[src/rtl/melody_sequencer.sv]
// Song-ROM driven note sequencer: fetches note words, times each note and the
// silent gap after it, and drives the tone generator's shift/note/en inputs.
module melody_sequencer #(
  parameter int TICKS_PER_UNIT = 12_500_000,
  parameter int GAP_TICKS      = 1_000_000,
  parameter int AW             = 5
) (
  input  logic          clk,
  input  logic          rst,
  input  logic          start,
  input  logic          pause,
  input  logic          stop,
  input  logic          loop,
  input  logic [7:0]    rom_data,
  output logic [AW-1:0] rom_addr,
  output logic [1:0]    shift,
  output logic [2:0]    note,
  output logic          en,
  output logic          playing,
  output logic          done
);

  localparam int TW = (TICKS_PER_UNIT > 1) ? $clog2(TICKS_PER_UNIT) : 1;
  localparam int GW = (GAP_TICKS > 1) ? $clog2(GAP_TICKS) : 1;
  localparam logic [TW-1:0] TICK_LAST = TW'(TICKS_PER_UNIT - 1);
  localparam logic [GW-1:0] GAP_LAST  = GW'((GAP_TICKS > 0) ? GAP_TICKS - 1 : 0);

  typedef enum logic [2:0] {
    IDLE  = 3'd0,
    FETCH = 3'd1,
    LOAD  = 3'd2,
    PLAY  = 3'd3,
    GAP   = 3'd4,
    DONE  = 3'd5
  } state_t;

  state_t        state, next;
  logic [TW-1:0] tick;
  logic [GW-1:0] gap_cnt;
  logic [2:0]    dur_cnt;
  logic          wrap;
  logic          rom_end;
  logic          note_end;
  logic          advance;

  // A wrapped address ends the song just like a terminator word.
  assign rom_end  = wrap || (rom_data[2:0] == 3'd0);
  assign note_end = (tick == TICK_LAST) && (dur_cnt == 3'd1);
  assign advance  = ((state == PLAY) || (state == GAP)) && (next == FETCH);

  always_ff @(posedge clk or posedge rst) begin
    if (rst) state <= IDLE;
    else     state <= next;
  end

  always_comb begin
    next = state;
    case (state)
      IDLE:  if (start) next = FETCH;
      FETCH: next = LOAD;
      LOAD: begin
        if (rom_end) next = loop ? FETCH : DONE;
        else         next = PLAY;
      end
      PLAY:  if (!pause && note_end) next = (GAP_TICKS == 0) ? FETCH : GAP;
      GAP:   if (!pause && gap_cnt == GAP_LAST) next = FETCH;
      DONE:  next = IDLE;
      default: next = IDLE;
    endcase
    if (stop) next = IDLE;
  end

  // Outputs are registered from the next state so they line up with it.
  always_ff @(posedge clk or posedge rst) begin
    if (rst) begin
      rom_addr <= '0;
      shift    <= '0;
      note     <= '0;
      en       <= 1'b0;
      playing  <= 1'b0;
      done     <= 1'b0;
      tick     <= '0;
      gap_cnt  <= '0;
      dur_cnt  <= '0;
      wrap     <= 1'b0;
    end else begin
      en      <= 1'b0;
      playing <= (next != IDLE);
      done    <= (next == DONE);
      if (next == IDLE) begin
        rom_addr <= '0;
        wrap     <= 1'b0;
      end else begin
        if (advance) begin
          rom_addr <= rom_addr + 1'b1;
          if (&rom_addr) wrap <= 1'b1;
        end
        case (state)
          LOAD: begin
            if (next == PLAY) begin
              shift   <= rom_data[7:6];
              note    <= rom_data[5:3];
              dur_cnt <= rom_data[2:0];
              tick    <= '0;
              en      <= (rom_data[5:3] != 3'd0);
            end else if (next == FETCH) begin
              rom_addr <= '0;
              wrap     <= 1'b0;
            end
          end
          PLAY: begin
            if (!pause) begin
              if (tick == TICK_LAST) begin
                tick    <= '0;
                dur_cnt <= dur_cnt - 3'd1;
              end else begin
                tick <= tick + 1'b1;
              end
              if (next == PLAY) en <= (note != 3'd0);
              else              gap_cnt <= '0;
            end
          end
          GAP: begin
            if (!pause && next == GAP) gap_cnt <= gap_cnt + 1'b1;
          end
          default: ;
        endcase
      end
    end
  end

endmodule

[config.mk]
export PLATFORM = ihp-sg13g2
export DESIGN_NAME = melody_sequencer
export DESIGN_NICKNAME = d
export VERILOG_FILES = /design/src/rtl/melody_sequencer.sv
export SDC_FILE = /design/constraint.sdc
export NUM_CORES = 1
export LEC_CHECK = 0
export BUFFER_PORTS_ARGS = -buffer_cell sg13g2_buf_2
export CORE_MARGIN = 20
export CORE_UTILIZATION = 50
export DETAILED_ROUTE_END_ITERATION = 8
export HOLD_SLACK_MARGIN = 0.1
export MAX_ROUTING_LAYER = Metal4
export PLACE_DENSITY = 0.7
export SYNTH_ARGS = -nofsm -noshare
export SYNTH_HDL_FRONTEND = slang
export SYNTH_SLANG_ARGS = --single-unit
[constraint.sdc]
create_clock -name clk -period 1.7 [get_ports clk]
set_clock_uncertainty 0.1 [all_clocks]
set_input_delay 0.255 -clock clk [delete_from_list [all_inputs] [get_ports clk]]
set_output_delay 0.255 -clock clk [all_outputs]
set_load 0.01 [all_outputs]
==> results of run 1 <==
[layout make-up]
| class | instances | area [µm²] | area share [%] |
|---|---|---|---|
| flip-flops and latches | 64 | 3140 | 41.8 |
| clock buffers | 17 | 392 | 5.23 |
| inverters | 13 | 70.8 | 0.944 |
| multi-input cells | 306 | 3060 | 40.9 |
| repair buffers | 93 | 831 | 11.1 |
[per-layer routing]
| layer | GRT usage, % | vias to the layer above |
|---|---|---|
| Metal1 | - | 1637 |
| Metal2 | 17.8 | 1416 |
| Metal3 | 11.2 | 93 |
| Metal4 | 0 | 0 |
| Metal5 | - | - |
[flip-flops by register name, summed over array words and instances, names as in the netlist]
name	count
tick	24
gap_cnt	20
rom_addr	5
dur_cnt	3
note	3
state	3
shift	2
done	1
en	1
playing	1
wrap	1
[power by group]
group	switching (mW)	total (mW)	internal, mW
combinational	0.161	0.303	0.143
sequential	0.0644	2.28	2.22
clock	0.406	1.11	0.707
total	0.631	3.70	3.07
[repair_timing]
action,CTS,global route
setup buffers,1,6
hold buffers,8,0
hold endpoints to repair,13,0
endpoints found under the setup margin,17,32
pin swaps,2,11
gates resized for setup,0,9
[stage by stage]
stage	total power, mW	TNS (ps)	hold slack [ps]	setup WS [ps]
3_5_place_dp	2.59	-605	194	-60.3
3_3_place_gp	2.57	-24.0	185	-15.0
2_1_floorplan	2.46	0	174	16.2
5_1_grt	3.82	-14.0	133	-8.65
6_report	3.70	0	135	116
4_1_cts	3.72	0	116	30.2
[cell families (layout without fill, tap and decap cells)]
logic type,after synthesis,in the layout
multiplexers,6,6
AND/OR/NAND/NOR,194,194
buffers and inverters,24,123
flip-flops,64,64
AO/OA/AOI/OAI,89,89
XOR/XNOR,17,17
[cell usage after synthesis (2+ instances only)]
master    count
o21ai_1      65
dfrbpq_1     64
nor2_1       43
nand2_1      23
nand2b_1     21
nand3_1      21
a21oi_1      14
nand4_1      14
inv_1        13
and2_1       12
nor3_1       12
nand3b_1     10
nor2b_1      10
buf_1         9
xnor2_1       9
xor2_1        8
or2_1         7
a21o_1        6
mux2_1        6
and3_1        5
nor4_1        5
nor4_2        4
a22oi_1       3
or4_1         3
and4_1        2
[worst register-to-register path: cells and delay by family, from the launching register on]
| family | cells | stage delay, ps |
|---|---|---|
| and+or+nand+nor | 5 | 880 |
| AOI/OAI and AO/OA | 2 | 250 |
| DFF | 1 | 240 |
[placed cells by master, fill, tap and decap left out, types with 7 or more instances in the layout]
master	instances
o21ai_1	65
dfrbpq_1	64
buf_1	48
nor2_1	41
buf_2	34
nand2_1	22
nand2b_1	21
nand3_1	21
buf_8	16
nand4_1	14
a21oi_1	14
inv_1	13
and2_1	12
nand3b_1	10
nor2b_1	10
xnor2_1	9
nor3_1	9
xor2_1	8
dlygate4sd3_1	8
or2_1	7
[how the worst min path moves through the flow]
stage	start	end	cells past startpoint	slack, ps
floorplan	dur_cnt[2]	dur_cnt[2]	2	170
global placement	gap_cnt[15]	gap_cnt[15]	2	180
detailed placement	gap_cnt[15]	gap_cnt[15]	2	190
CTS	rom_data[1]	dur_cnt[1]	4	120
global route	rom_data[1]	dur_cnt[1]	4	130
finish	rom_data[1]	dur_cnt[1]	4	130
==> summary.txt, run 1 <==
Yosys
  • Simple-gate share of the synthesized area: 28.8%
  • Synth area leader: dfrbpq_1
  • Share of the synthesized area in the top cell type: 49.7%
  • Main combinational cell family by area after synthesis: simple AND/OR/NAND/NOR gates
  • Main synth FF type: dfrbpq_1
  • #FFs+latches synth: 64
  • Syn Nets: 408
  • Register area share after synthesis: 49.7%
  • Synth cell types: 30
  • Synth warnings: 1
  • Ranking of synthesized cells by area: dfrbpq_1 (50%), o21ai_1 (9.4%), nor2_1 (4.9%)
  • Compound-Gate Fraction of Synth Area: 13.3%
  • Post-synthesis xor/xnor area fraction: 3.91%
  • Syn Area/Cell: 16.0 µm²
  • Gate Count Post-Synth: 394
  • Mapped Area: 6310 µm²
  • Mux contribution to synthesized area: 1.73%

Drt
  • Initial DRC Count: about 220
  • Max layer used: Metal4
  • Vias: 3146
  • Antenna-violating nets left: 0
  • Drt first pass iters: 4
  • Metal3 WL: 5190 µm
  • Drt wl/cell: ~24 µm
  • Final WL: around 12000 µm
  • Drc violations: 0
  • Vias per inst: 6.38
  • DR WL Metal4: 318 µm
  • Wire length on Metal2: 6310 µm

Setup path
  • CP Depth: 7
  • Reg2Reg Launch Point: gap_cnt[5]
  • Reg2Reg Setup Slack: 120 ps
  • Critical Path RT: 1820 ps
  • CP peak stage delay: 240 ps
  • Crit path from: gap_cnt[5]
  • Arrival time at the worst endpoint: 1700 ps
  • Worst path bufs/invs: 0
  • WS Path Type: reg -> reg
  • Reg-to-Reg End: gap_cnt[19]
  • Crit end category: flop
  • Reg2reg path depth: 7
  • Slowest CP cell: dfrbpq_1
  • CP max FO: 6
  • Cell repeated most along the worst path: a21o_1
  • Critical path cell sequence: nand4_1 -> nor4_2 -> and3_1 -> and2_1 -> nand3_1 -> a21o_1 -> a21o_1
  • Setup crit end: gap_cnt[19]
  • Delay-heaviest family, CP: simple AND/OR/NAND/NOR gates
  • Startpoint Class: flop

Timing
  • Worst slew pin tran: 348 ps
  • Final number of setup-violating endpoints: 0
  • Final-report hold violation count: 0
  • Final max-slew violation count: 0
  • FMAX: 631 MHz
  • Max-fanout violation count: 1
  • Final Critical Period: ~1600 ps
  • Fin crit share: a little over 90%
  • Normalized max-slew margin: 86.1%

Clock network
  • Clock Sinks: 64
  • CTS tree: built
  • Root Buffer: buf_4
  • Clock latency at the later pin of the worst-skew pair: 330 ps
  • Clock Pin Slew Worst Setup and Hold Paths: 30 ps
  • Clk buf depth: 2
  • Htree depth: 4
  • Total CTS buffers: 17

Power
  • Power density over cell area: roughly 500 nW/µm²
  • Max rail drop VDD: 11.1 mV
  • Lkg Pwr: approximately 320 nW

Place
  • DP HPWL: 8750 µm
  • Placed cell area: slightly below 7000 µm²
  • Routability cong.: 0.657
  • Dpl cells: ~460
  • Port bufs: 26

Layout
  • Share of layout cells above drive strength 1: 13.8%
  • Finished layout cell area: 7490 µm²
  • Antenna Cells: 0
  • Fillers: between 500 and 600
  • Final Instance Count excl. Fillers: 493
  • Util after Layout: between 60% and 70%
  • P&R area growth vs syn: 18.8%
  • Final #Nets: 509

Status
  • Run status: finished with violations
  • Failing checks: fanout limit

Floorplan
  • Initial core utilization: approximately 53%
  • Number of tapcells: 0
  • IO Pins: 27
  • Core area: 11800 µm²
  • Die width: 152 µm
  • Die Span Y: 152 µm
  • Die Area: 23200 µm²
  • Core Rows: 28

Global route
  • Vias in the first global route: 3124
  • Gr usage total: 9.82%
  • Grt total ovfl: 0
  • Largest net degree at the start of global routing: 17
  • Antenna violations before repair: 0
  • First-pass GRT wire length: 19200 µm

Hold path
  • Hold Crit Class: in -> reg

Flow run
  • Max cap viols: 0
No activity file was read; power rests on OpenSTA's default activity.
==> run 2: changes to the inputs <==
Settings changed: GPL_TIMING_DRIVEN from default to 0.
==> summary.txt, run 2 (synthesis results as in run 1) <==
Global route
  • Largest net degree at the start of global routing: 17 (unchanged)
  • Antenna violations before repair: 0 (unchanged)
  • Gr usage total: 9.98% (+0.17 points)
  • First-pass GRT wire length: 19400 µm (+1.1%)
  • Grt total ovfl: 0 (unchanged)
  • Vias in the first global route: 3279 (+5.0%)

Layout
  • Share of layout cells above drive strength 1: 15.9% (+2.1 points)
  • Max reg flops: 24 (unchanged)
  • Most common cell after layout, fill and taps aside: o21ai_1
  • Area occupied by multi-input gates: 3080 µm² (+0.36%)
  • Finished layout cell area: 7620 µm² (+1.7%)
  • Final Instance Count excl. Fillers: 498 (+1.0%)
  • Commonest non-fill, non-tap cells in the layout: o21ai_1 (65), dfrbpq_1 (58), buf_1 (50)
  • FF/Latch Area: 3150 µm² (+0.35%)
  • Fillers: 583 (-0.68%)
  • Final #Nets: 514 (+0.98%)
  • Top Registers: tick: 24 flops, gap_cnt: 20 flops, rom_addr: 5 flops
  • Antenna Cells: 0 (unchanged)
  • Largest Register: tick
  • P&R area growth vs syn: 20.9%

Floorplan
  • Die Span Y: 152 µm (unchanged)
  • Die width: 152 µm (unchanged)
  • IO Pins: 27 (unchanged)
  • Number of tapcells: 0 (unchanged)
  • Core area: 11800 µm² (unchanged)
  • Die Area: 23200 µm² (unchanged)
  • Initial core utilization: 53.3% (unchanged)
  • Core Rows: 28 (unchanged)

Drt
  • Drt wl/cell: 24.3 µm (+1.5%)
  • Drc violations: 0 (unchanged)
  • Final WL: 12100 µm (+2.5%)
  • Vias: 3225 (+2.5%)
  • Initial DRC Count: 178 (-18%)
  • Vias per inst: 6.48 (+1.5%)
  • Antenna-violating nets left: 0 (unchanged)
  • Drt first pass iters: 4 (unchanged)

Timing
  • Fin crit share: 100% (+7.1 points)
  • Final Critical Period: 1700 ps (+120 ps)
  • Normalized max-slew margin: 88.5% (+2.4 points)
  • Final number of setup-violating endpoints: 1 (+1)
  • Worst slew pin tran: 288 ps (-60.4 ps)
  • Final-report hold violation count: 0 (unchanged)
  • Final max-slew violation count: 0 (unchanged)
  • Max-fanout violation count: 1 (unchanged)
  • Final WS setup: -4.14 ps (-120 ps)
  • TNS Setup: -4.14 ps (-4.14 ps)
  • FMAX: 587 MHz (-7.1%)
  • RSZ-0062 raised after global routing: yes

Clock network
  • CTS tree: built
  • Clk buf depth: 2 (unchanged)
  • Root Buffer: buf_4
  • Clock Pin Slew Worst Setup and Hold Paths: 30 ps (about the same)
  • Clock latency at the later pin of the worst-skew pair: 330 ps (about the same)
  • Htree depth: 4 (unchanged)
  • Total CTS buffers: 17 (unchanged)
  • Clock Sinks: 64 (unchanged)

Place
  • Port bufs: 26 (unchanged)
  • DP HPWL: 8440 µm (-3.6%)
  • Placed cell area: 6720 µm² (-2.0%)
  • Routability cong.: 0.655 (-0.38%)
  • Dpl cells: 444 (-3.7%)

Setup path
  • Reg2Reg Setup Slack: -4 ps (-120 ps)
  • Arrival time at the worst endpoint: 1820 ps (+120 ps)
  • Reg-to-Reg End: gap_cnt[19]
  • WS Path Type: reg -> reg
  • Critical Path RT: 1820 ps (about the same)
  • Reg2reg path depth: 11 (+4)
  • Crit end category: flop
  • Startpoint Class: flop
  • Reg2Reg Launch Point: tick[3]
  • CP max FO: 8 (+2)

Power
  • Lkg Pwr: 310 nW (-1.7%)
  • Max rail drop VDD: 4.40 mV (-60%)
  • Final Total Pwr: 3.71 mW (+0.18%)
  • Power density over cell area: 486 nW/µm² (-1.5%)

Hold path
  • Hold Path Stages: 3 (-1)
  • Hold Crit Class: in -> reg
  • WHS Endpoint: state[2]
  • Hold_sp: stop

Flow run
  • Max cap viols: 0 (unchanged)

Status
  • Failing checks: fanout limit, setup timing
  • Run status: finished with violations
run 2: cell types whose count changed in the layout (fill, tap and decap cells not counted), moves of 2 or more:
cell	previous run	this run
dfrbpq_1	64	58
dfrbpq_2	0	6
buf_8	16	20
buf_1	48	50
buf_2	34	32
nor2_1	41	39
nor2_2	2	4
nor3_1	9	11
nor3_2	3	1
run 2: final cells by class:
cell class | instances | share of cell area [%]
timing repair buffer | 87 | 11.1
clock buffer | 17 | 5.14
multi-input combinational | 306 | 40.3
buffer | 11 | 1.19
inverter | 13 | 0.928
sequential | 64 | 41.3
run 2: power by group:
group          internal, mW  switching (mW)  total (mW)
clock                 0.708           0.407        1.11
combinational         0.146           0.155       0.301
sequential             2.22          0.0692        2.29
total                  3.08           0.630        3.71
run 2: worst max-delay path by stage:
| stage | start | to | slack (ps) |
|---|---|---|---|
| after global placement | rst | rom_addr[3] | -460 |
| final | tick[3] | gap_cnt[19] | -4 |
| after floorplan | rst | done | 20 |
| after global routing | tick[3] | gap_cnt[19] | -130 |
| after CTS | gap_cnt[0] | gap_cnt[19] | 2 |
| after detailed placement | tick[0] | gap_cnt[19] | -490 |
run 2: through the flow:
| stage | hold WS [ps] | utilization (%) | setup slack [ps] |
|---|---|---|---|
| after global placement | 189 | 55.3 | -464 |
| after CTS | 111 | 62.3 | 1.68 |
| after floorplan | 174 | - | 16.2 |
| after detailed placement | 197 | 56.7 | -494 |
| after global routing | 107 | 64.4 | -125 |
| final | 108 | 64.4 | -4.14 |
run 2: routing by layer:
metal	share of wire (%)	GRT usage, %	up-vias	routed length [µm]
Metal1	-	-	1653	-
Metal4	3.4	0	0	414
Metal2	51	17.7	1487	6160
Metal5	0	-	-	0
Metal3	46	11.7	85	5540
run 2: worst max-delay path: stages, from the launching register on:
cell	delay [ps]
dfrbpq_2	180
nand4_1	110
buf_4	110
nor4_2	160
nand4_1	150
buf_2	120
o21ai_1	120
o21ai_1	130
buf_4	110
buf_8	80
a21o_1	110
a21o_1	120
run 2: repair_timing:
item                                    4_1_cts  5_1_grt
hold endpoints to repair                      8        1
setup buffers                                 9       19
resized for setup                            18       16
cloned                                        0        0
hold buffers                                  8        1
pin swaps                                    11       27
endpoints found under the setup margin       37       39
==> run 3: changes to the inputs <==
==> constraint.sdc (replaced) <==
create_clock -name clk -period 1.7 [get_ports clk]
set_clock_uncertainty 0.1 [all_clocks]
set_input_delay 0.085 -clock clk [delete_from_list [all_inputs] [get_ports clk]]
set_output_delay 0.085 -clock clk [all_outputs]
set_load 0.01 [all_outputs]
==> summary.txt, run 3 (synthesis results as in run 1) <==
Drt
  • Drt first pass iters: 4 (unchanged)
  • Initial DRC Count: 193 (+8.4%)
  • Vias per inst: 6.44 (-0.50%)
  • Drt wl/cell: 24.3 µm (about the same)
  • Drc violations: 0 (unchanged)
  • Final WL: 12200 µm (+1.0%)
  • Vias: 3241 (+0.50%)
  • Antenna-violating nets left: 0 (unchanged)

Global route
  • Gr usage total: 10.2% (+0.24 points)
  • First-pass GRT wire length: 19900 µm (+2.5%)
  • Grt total ovfl: 0 (unchanged)
  • GRT Metal4 Usage: 0% (unchanged)
  • Global route hottest layer: Metal2
  • Metal2 global-route usage: 18.3% (+0.63 points)
  • Largest net degree at the start of global routing: 17 (unchanged)
  • Vias in the first global route: 3328 (+1.5%)
  • Antenna violations before repair: 0 (unchanged)
  • Grt Metal3 use: 11.8% (+0.13 points)

Clock network
  • Clock Pin Slew Worst Setup and Hold Paths: 30 ps (about the same)
  • Total CTS buffers: 17 (unchanged)
  • Root Buffer: buf_4
  • Clk buf depth: 2 (unchanged)
  • Htree depth: 4 (unchanged)
  • Clock Sinks: 64 (unchanged)
  • CTS tree: built
  • Clock latency at the later pin of the worst-skew pair: 330 ps (about the same)

Floorplan
  • Die Area: 23200 µm² (unchanged)
  • Number of tapcells: 0 (unchanged)
  • Die width: 152 µm (unchanged)
  • Core Rows: 28 (unchanged)
  • Core area: 11800 µm² (unchanged)
  • IO Pins: 27 (unchanged)
  • Initial core utilization: 53.3% (unchanged)
  • Die Span Y: 152 µm (unchanged)

Layout
  • Most common cell after layout, fill and taps aside: o21ai_1
  • Max reg flops: 24 (unchanged)
  • Antenna Cells: 0 (unchanged)
  • Commonest non-fill, non-tap cells in the layout: o21ai_1 (65), dfrbpq_1 (58), buf_1 (48)
  • FF/Latch Area: 3150 µm² (unchanged)
  • P&R area growth vs syn: 22.5%
  • Area occupied by multi-input gates: 3080 µm² (unchanged)
  • Final #Nets: 519 (+0.97%)
  • Largest Register: tick
  • Fillers: 579 (-0.69%)
  • Share of layout cells above drive strength 1: 16.1% (+0.24 points)
  • Top Registers: tick: 24 flops, gap_cnt: 20 flops, rom_addr: 5 flops

Timing
  • Hold Slack: 209 ps (+101 ps)
  • Final number of setup-violating endpoints: 1 (unchanged)
  • Fin crit share: 100% (+0.15 points)
  • Max-fanout violation count: 1 (unchanged)
  • FMAX: 586 MHz (-0.15%)
  • Final max-slew violation count: 0 (unchanged)
  • Worst slew pin tran: 296 ps (+7.72 ps)
  • RSZ-0062 raised after global routing: yes
  • Final-report hold violation count: 0 (unchanged)
  • Final Critical Period: 1710 ps (+2.62 ps)
  • Final WS setup: -6.77 ps (-2.62 ps)
  • Normalized max-slew margin: 88.2% (-0.31 points)

Hold path
  • Hold Crit Class: reg -> reg
  • Hold Path Stages: 2 (-1)

Setup path
  • Crit end category: flop
  • Startpoint Class: flop
  • WS Path Type: reg -> reg
  • Arrival time at the worst endpoint: 1820 ps (about the same)
  • Reg2reg path depth: 11 (unchanged)
  • Critical Path RT: 1810 ps (about the same)
  • CP max FO: 8 (unchanged)

Power
  • Final Total Pwr: 3.72 mW (+0.24%)
  • Max rail drop VDD: 4.41 mV (+0.25%)
  • Power density over cell area: 481 nW/µm² (-1.1%)
  • Lkg Pwr: 306 nW (-1.3%)

Place
  • DP HPWL: 8440 µm (unchanged)
  • Routability cong.: 0.655 (unchanged)
  • Dpl ws: -494 ps (unchanged)
  • Port bufs: 26 (unchanged)

Status
  • Run status: finished with violations
  • Failing checks: fanout limit, setup timing

Flow run
  • Max cap viols: 0 (unchanged)
[run 3: cell count changes in the layout (fill, tap and decap cells not counted), sizes merged]
cell | before | now
dlygate4sd3 | 9 | 14
[run 3: timing repair]
action,in CTS,in global routing
endpoints found under the hold margin,22,0
hold buffers,14,0
setup buffers,9,19
pin swaps,11,27
resized for setup,18,19
endpoints found under the setup margin,37,40
[run 3: worst max-delay path: stages, from the launching register on]
cell	delay, ps
dfrbpq_2	180
nand4_1	110
buf_4	110
nor4_2	150
nand4_1	150
buf_2	120
o21ai_1	110
o21ai_1	130
buf_4	110
buf_8	80
a21o_1	110
a21o_1	120
[run 3: path summary, 6_finish.rpt]
kind	startpoint	to	slack [ps]
setup / recovery	tick[3]	gap_cnt[19]	-7
hold / removal	tick[20]	tick[20]	210
setup reg to reg	tick[3]	gap_cnt[19]	-7
hold reg to reg	tick[20]	tick[20]	210
max in group asynchronous	rst	gap_cnt[4]	890
min in group asynchronous	rst	tick[9]	230
[run 3: where the power goes]
group          internal [mW]  switching, mW
combinational          0.156          0.159
sequential              2.22         0.0698
clock                  0.707          0.401
[run 3: metal layers]
layer   vias to the layer above  routed length (µm)
Metal4                        0                 509
Metal5                        -                   0
Metal2                     1497                6120
Metal1                     1660                   -
Metal3                       84                5610
[run 3: stage by stage]
step	instance area, µm²	cells	setup TNS [ps]	util [%]
6_report	7720	503	-6.77	65.2
5_1_grt	7720	503	-1340	65.2
4_1_cts	7480	484	0	63.2
2_1_floorplan	6310	394	0	-
3_3_place_gp	6540	420	-24390	55.3
3_5_place_dp	6720	444	-9880	56.7
[run 3: area by class of cell]
cell class	count	area share, %
clock buffers	17	5.08
multi-input cells	306	39.8
plain buffers	11	1.17
inverters	13	0.916
flip-flops and latches	64	40.7
repair buffers	92	12.3
